File: src/rtl/unsigned_seq_divider.sv
// rtl/unsigned_seq_divider.sv - restoring unsigned divider, 2W/W -> W quotient + W remainder, one bit per clock; optional DIV_OVF_CHECK_EN
module unsigned_seq_divider #(
    parameter int W = 8
) (
    input  logic             clk,
    input  logic             rst_n,
    input  logic             in_valid,
    output logic             in_ready,
    input  logic [2*W-1:0]   dividend,
    input  logic [W-1:0]     divisor,
    output logic             out_valid,
    input  logic             out_ready,
    output logic [W-1:0]     quotient,
    output logic [W-1:0]     remainder,
    output logic             err
);

    localparam int CW = (W > 2) ? $clog2(W) : 1;

    typedef enum logic [1:0] {
        S_IDLE = 2'd0,
        S_BUSY = 2'd1,
        S_DONE = 2'd2
    } state_t;

    state_t         r_state;
    logic [W-1:0]   r_rem;
    logic [W-1:0]   r_q;
    logic [W-1:0]   r_div;
    logic [CW-1:0]  r_cnt;
    logic           r_in_ready;
    logic           r_out_valid;
    logic [W-1:0]   r_quotient;
    logic [W-1:0]   r_remainder;

    // The partial remainder always stays below the divisor, so its top bit is
    // never set between steps and only the shifted-in trial value needs W+1 bits.
    logic [W:0]     w_trial;
    logic           w_ge;
    logic [W-1:0]   w_rem_next;
    logic [W-1:0]   w_q_next;
    logic           w_last;

    assign w_trial    = {r_rem, r_q[W-1]};
    assign w_ge       = (w_trial >= {1'b0, r_div});
    // A restored difference is smaller than the divisor, so the borrow out of bit W can be dropped.
    assign w_rem_next = w_ge ? (w_trial[W-1:0] - r_div) : w_trial[W-1:0];
    assign w_q_next   = {r_q[W-2:0], w_ge};
    assign w_last     = (r_cnt == CW'(W - 1));

`ifdef DIV_OVF_CHECK_EN
    logic w_ovf;
    logic r_err;

    // Zero divisor, or a high half that already reaches the divisor, cannot yield a W-bit quotient.
    assign w_ovf = (divisor == '0) || (dividend[2*W-1:W] >= divisor);

    // Error flag is decided at every accept, so a legal operation clears it.
    always_ff @(posedge clk or negedge rst_n) begin
        if (!rst_n) begin
            r_err <= 1'b0;
        end else if (r_state == S_IDLE && in_valid) begin
            r_err <= w_ovf;
        end
    end

    assign err = r_err;
`else
    assign err = 1'b0;
`endif

    // Control FSM plus datapath: accept, W shift/subtract steps, then hold the result until taken.
    always_ff @(posedge clk or negedge rst_n) begin
        if (!rst_n) begin
            r_state     <= S_IDLE;
            r_rem       <= '0;
            r_q         <= '0;
            r_div       <= '0;
            r_cnt       <= '0;
            r_in_ready  <= 1'b1;
            r_out_valid <= 1'b0;
            r_quotient  <= '0;
            r_remainder <= '0;
        end else begin
            case (r_state)
                S_IDLE: begin
                    if (in_valid) begin
`ifdef DIV_OVF_CHECK_EN
                        if (w_ovf) begin
                            r_state     <= S_DONE;
                            r_in_ready  <= 1'b0;
                            r_out_valid <= 1'b1;
                            r_quotient  <= '1;
                            r_remainder <= dividend[W-1:0];
                        end else
`endif
                        begin
                            r_div      <= divisor;
                            r_rem      <= dividend[2*W-1:W];
                            r_q        <= dividend[W-1:0];
                            r_cnt      <= '0;
                            r_state    <= S_BUSY;
                            r_in_ready <= 1'b0;
                        end
                    end
                end
                S_BUSY: begin
                    r_rem <= w_rem_next;
                    r_q   <= w_q_next;
                    r_cnt <= r_cnt + 1'b1;
                    if (w_last) begin
                        r_state     <= S_DONE;
                        r_out_valid <= 1'b1;
                        r_quotient  <= w_q_next;
                        r_remainder <= w_rem_next;
                    end
                end
                S_DONE: begin
                    if (out_ready) begin
                        r_state     <= S_IDLE;
                        r_out_valid <= 1'b0;
                        r_in_ready  <= 1'b1;
                    end
                end
                default: begin
                    r_state     <= S_IDLE;
                    r_out_valid <= 1'b0;
                    r_in_ready  <= 1'b1;
                end
            endcase
        end
    end

    assign in_ready  = r_in_ready;
    assign out_valid = r_out_valid;
    assign quotient  = r_quotient;
    assign remainder = r_remainder;

endmodule

File: config.mk
export PLATFORM = asap7
export DESIGN_NAME = unsigned_seq_divider
export DESIGN_NICKNAME = d
export VERILOG_FILES = /design/src/rtl/unsigned_seq_divider.sv
export SDC_FILE = /design/constraint.sdc
export NUM_CORES = 1
export LEC_CHECK = 0
export ABC_AREA = 1
export BUFFER_PORTS_ARGS = -buffer_cell BUFx3_ASAP7_75t_R
export CORE_MARGIN = 1
export CORE_UTILIZATION = 45
export CORNER = TC
export CTS_BUF_LIST = BUFx16f_ASAP7_75t_R
export CTS_CLUSTER_DIAMETER = 40
export DETAILED_ROUTE_END_ITERATION = 10
export GPL_ROUTABILITY_DRIVEN = 1
export PLACE_DENSITY_LB_ADDON = 0.1
export SLEW_MARGIN = 20
export SYNTH_ARGS = -nofsm -noshare
export SYNTH_HDL_FRONTEND = slang
export SYNTH_SLANG_ARGS = --single-unit
export TNS_END_PERCENT = 30
File: constraint.sdc
# times in ps, capacitances in fF
create_clock -name clk -period 357 [get_ports clk]
set_input_delay 71.4 -clock clk [delete_from_list [all_inputs] [get_ports clk]]
set_output_delay 71.4 -clock clk [all_outputs]
set_load 2 [all_outputs]
==> flow_summary.yaml, run 1 <==
global_route:
  grt-ovfl-total: 0
  first_global_vias: 2732
  grt_max_degree: 48
  grt_pass1_wl_um: 1320
  grt_usage_pct: 7.43
floorplanning:
  die_y_um: 11.8
  rows: 35
  initial_core_util_pct: 46.8
  core_region_area_um2: 91.9
  dieWidth_um: 11.8
  pin_count: 47
  die-area_um2: 139
cells_and_area:
  syn2layout_area_growth_pct: 22.6
  multi_input_area_um2: 21.5
  fill_cells: 519
  drive_above_1_share_pct: 23.7
  seqCellArea_um2: 17.8
  fin_nets: 442
  diodes: 0
timing:
  setup_viol: 0
  finalHoldViolCount: 0
  max_slew_margin_pct: 53.4
  max_freq_mhz: 3070
  finClkSkew_ps: 3.60
  drv_slew: 0
  post-route-min-period_ps: 325
  fin_tns_setup_ps: 0
  tightest_slew_ps: 149
  finalCritPeriodShare_pct: 91.1
  rsz0062_at_grt: "no"
routing:
  wl_m4_um: 53
  drc: 0
  drt-m2-wl_um: 344
  wl_per_cell_um: 1.62
  dr.pass1.iters: 3
  wl_m3_um: 353
  wirelength_um: 784
  ant_nets: 0
  num_vias: 2809
  viasPerCell: 5.80
  dr.first_iter.drc_count: 53
placed_design:
  gp_congestion: 0.515
  dp_hpwl_um: 606
  port_buffers: 45
cts:
  clockBufferDepth: 2
  clk_pin_slew_worst_paths_ps: 15
  clkSinkCount: 47
  cts_buffers: 5
  cts_tree: "done"
  holdBufCountCts: 0
  cts_setup_buffers: 0
  root_buffer: "BUFx16f"
  htreeDepth: 2
  insertion_delay_ps: 42
  ctsResizeCount: 0
worst_setup_path:
  endpoint_kind: "flop"
  worstSetupPathType: "reg2reg"
  cp_max_fo: 15
  critPathArrivalTime_ps: 348
  worstPathRequired_ps: 380
  cp-start-kind: "flop"
logic_synthesis:
  ys_async_sr_fraction_pct: 100
  synth_flop_cell: "DFFASRHQNx1"
  ys_seq_area_share_pct: 41.5
  ys_ff_latch: 47
  netlist_area_um2: 43.0
  syn_area_per_cell_um2: 0.135
  syn_inst: 318
  ys.warnings.count: 1
  synth.distinct_cells: 31
min_path:
  hold_path.class: "in2reg"
run_status:
  outcome: "finished, final reports clean"
run:
  timing.max_cap.violations: 0
==> kinds of logic after synthesis <==
family / Yosys count / synth area share, %
other: 2 / 0.204
XOR/XNOR: 14 / 5.33
adder cells (fa/ha/maj): 1 / 0.475
AND/OR/NAND/NOR: 91 / 19.7
buffers and inverters: 68 / 8.41
flip-flops: 47 / 41.5
AO/OA/AOI/OAI: 95 / 24.4
==> final timing paths <==
| kind | from | end | slack, ps | cells after the start |
|---|---|---|---|---|
| max in group asynchronous | rst_n | in_ready | 237 | 1 |
| setup / recovery | r_div[1] | remainder[3] | 32 | 10 |
| min in group asynchronous | rst_n | r_div[2] | 53 | 1 |
| setup reg to reg | r_div[1] | remainder[3] | 32 | 10 |
| hold reg to reg | out_valid | out_valid | 56 | 1 |
| hold / removal | divisor[5] | r_div[5] | 49 | 2 |
==> metal layers <==
layer / global-route usage, % / vias up / part of all wire (%)
M7: 0 / - / 0
M6: 0 / 0 / 0
M5: 2.06 / 0 / 4.1
M4: 2.16 / 30 / 6.8
M3: 14.0 / 96 / 45
M2: 18.4 / 1550 / 44
M1: - / 1133 / -
==> layout make-up <==
class,count,share of cell area (%)
clock buffer,5,3.04
clock inverter,3,0.443
inverter,55,4.76
multi-input combinational,201,40.7
sequential,47,33.8
tap,70,3.87
tie,48,3.98
timing repair buffer,55,9.35
==> critical path, stage by stage (launching register included) <==
cell and delay (ps):
DFFASRHQNx1 84, INVx2 25, NOR2x1 15, OAI21x1 19
OAI21x1 21, AOI21x1 21, OAI21x1 24, BUFx6f 34
NAND2x1 21, AND2x2 22, AO21x2 19
==> synthesized netlist by cell type (4+ instances only) <==
cell type,instances,area share [%]
XNOR2x2,4,1.5
OAI21x1,29,7.9
AO21x1,30,6.1
AND2x2,4,0.81
DFFASRHQNx1,47,41
OA22x2,4,1.4
INVx1,50,5.1
AOI21x1,18,4.9
AOI22x1,5,1.7
NOR2x1,45,9.2
OR3x1,6,1.2
XOR2x2,7,2.6
BUFx2,10,1.7
OA21x2,4,0.95
NAND2x1,29,5.9
==> placed cells by master, fill, tap and decap left out, types with 5 or more instances in the layout <==
master / synthesis / final
BUFx16f: 0 / 5
AOI22x1: 5 / 5
AO21x1: 30 / 30
OR3x1: 6 / 6
DFFASRHQNx1: 47 / 47
INVx1: 50 / 50
OAI21x1: 29 / 29
INVx2: 3 / 5
NOR2x1: 45 / 45
TIEHIx1: 1 / 47
BUFx3: 1 / 53
XOR2x2: 7 / 7
AOI21x1: 18 / 18
NAND2x1: 29 / 29
==> metrics by stage <==
step	worst slack, ps	area (um2)	instances	hold WS, ps	util (%)
final	31.7	52.7	484	48.5	57.4
after CTS	31.5	52.7	484	48.4	57.4
after detailed placement	33.5	50.9	476	56.8	55.4
after global routing	21.0	52.7	484	47.5	57.4
after floorplan	37.5	45.0	364	44.7	-
after global placement	37.3	50.9	476	56.7	55.4
==> state kept, by name (all words and copies together) (netlist names) <==
signal	flops
r_div	8
r_state	2
in_ready	1
remainder	8
r_q	8
r_cnt	3
quotient	8
out_valid	1
r_rem	8
Power of run 1 is left out: the tool's default activity adds up to more than one toggle a clock period on the data nets, which glitch-free logic cannot reach.
==> run 2, diff against run 1 <==
==> constraint.sdc (replaced) <==
# times in ps, capacitances in fF
create_clock -name clk -period 357 [get_ports clk]
set_input_delay 17.85 -clock clk [delete_from_list [all_inputs] [get_ports clk]]
set_output_delay 17.85 -clock clk [all_outputs]
set_load 2 [all_outputs]
==> flow_summary.yaml, run 2 (synthesis results as in run 1) <==
floorplanning:
  rows: 35
  core_region_area_um2: 91.9
  die-area_um2: 139
  pin_count: 47
  die_y_um: 11.8
  dieWidth_um: 11.8
  initial_core_util_pct: 46.8
routing:
  dr.pass1.iters: 4
  ant_nets: 0
  drc: 0
  wl_per_cell_um: 1.54
  dr.first_iter.drc_count: 60
  viasPerCell: 5.81
  num_vias: 2912
  wirelength_um: 773
cts:
  clkSinkCount: 47
  cts_tree: "done"
  insertion_delay_ps: 41
  htreeDepth: 2
  cts_buffers: 5
  clockBufferDepth: 2
  root_buffer: "BUFx16f"
  clk_pin_slew_worst_paths_ps: 12
timing:
  post-route-min-period_ps: 322
  rsz0062_at_grt: "no"
  fin_tns_setup_ps: 0
  drv_slew: 0
  tightest_slew_ps: 155
  finalCritPeriodShare_pct: 90.3
  max_slew_margin_pct: 51.4
  max_freq_mhz: 3100
  setup_viol: 0
  finalHoldViolCount: 0
  finClkSkew_ps: 3.25
cells_and_area:
  diodes: 0
  final_util_pct: 58.7
  syn2layout_area_growth_pct: 25.4
  final_common_cell: "BUFx3"
  fin_nets: 459
  most-common-layout-cells: "BUFx3 (53), INVx1 (50), DFFASRHQNx1 (47), TIEHIx1 (47), NOR2x1 (45)"
  drive_above_1_share_pct: 26.7
  final_area_um2: 53.9
run:
  timing.max_cap.violations: 0
worst_setup_path:
  path_delay_family: "compound AO/OA/AOI/OAI gates"
  critPathBufInv: 2
  worstPathRequired_ps: 379
  endpoint_kind: "flop"
  critPathArrivalTime_ps: 344
  cp_max_fo: 15
  cp-start-kind: "flop"
  slowest_stage: "DFFASRHQNx1"
  cpMostUsedCell: "OAI21x1"
  worstSetupPathType: "reg2reg"
  slowest_delay_ps: 84
  path_cells: "INVx2, NOR2x1, OAI21x1, OAI21x1, AOI21x1, OAI21x1, BUFx6f, NAND2x1, AND2x2, AO21x2"
global_route:
  grt_max_degree: 48
  grt_use_m4_pct: 2.34
  grt_pass1_wl_um: 1280
  m2_usage_pct: 17.3
  first_global_vias: 2755
  busiest_layer: "M2"
  grt-ovfl-total: 0
  grt_use_m3_pct: 14.0
  grt_usage_pct: 7.24
placed_design:
  gp_congestion: 0.524
  placed_area_um2: 50.9
  dp_hpwl_um: 602
  port_buffers: 45
min_path:
  hold_path.class: "in2reg"
run_status:
  outcome: "finished, final reports clean"
## run 2: changes by cell type in the layout (fill, tap and decap cells not counted), sizes merged
cell	change
BUF	+17
## run 2: worst paths after layout
kind | start | slack, ps | cells past startpoint | endpoint
max | r_div[1] | 35 | 10 | remainder[4]
min | dividend[15] | 2 | 3 | r_rem[7]
max reg2reg | r_div[1] | 35 | 10 | remainder[4]
min reg2reg | out_valid | 56 | 1 | out_valid
max in group asynchronous | rst_n | 279 | 2 | in_ready
min in group asynchronous | rst_n | 10 | 2 | r_div[0]
## run 2: routing by layer
metal  routed length [um]  part of all wire [%]
M4                     52                   6.7
M6                      0                     0
M2                    324                    42
M3                    365                    47
M7                      0                     0
M5                     31                   4.0
## run 2: worst min-delay path, cell delays in order
cell	delay (ps)
BUFx3	14
OAI21x1	14
OAI21x1	8
## run 2: per-stage QoR
step / instances / hold slack [ps] / setup WS [ps]
global route: 501 / 1.99 / 24.8
global placement: 476 / 41.0 / 36.5
CTS: 499 / 0.121 / 35.0
floorplan: 364 / -8.82 / 37.5
finish: 501 / 1.67 / 34.5
detailed placement: 476 / 41.3 / 34.0
## run 2: timing repair
action                    4_1_cts  5_1_grt
setup buffers                   0        0
gates resized for setup         0        0
hold endpoints to repair       15        2
hold buffers                   15        2
## run 2: layout make-up
type                    count  area [um2]
tie cells                  48        2.10
clock inverters             3       0.204
well taps                  70        2.04
repair buffers             72        6.17
multi-input cells         201        21.5
clock buffers               5        1.60
flip-flops and latches     47        17.8
inverters                  55        2.51
fillers                   506        38.0
Power of run 2 is left out for the same reason.
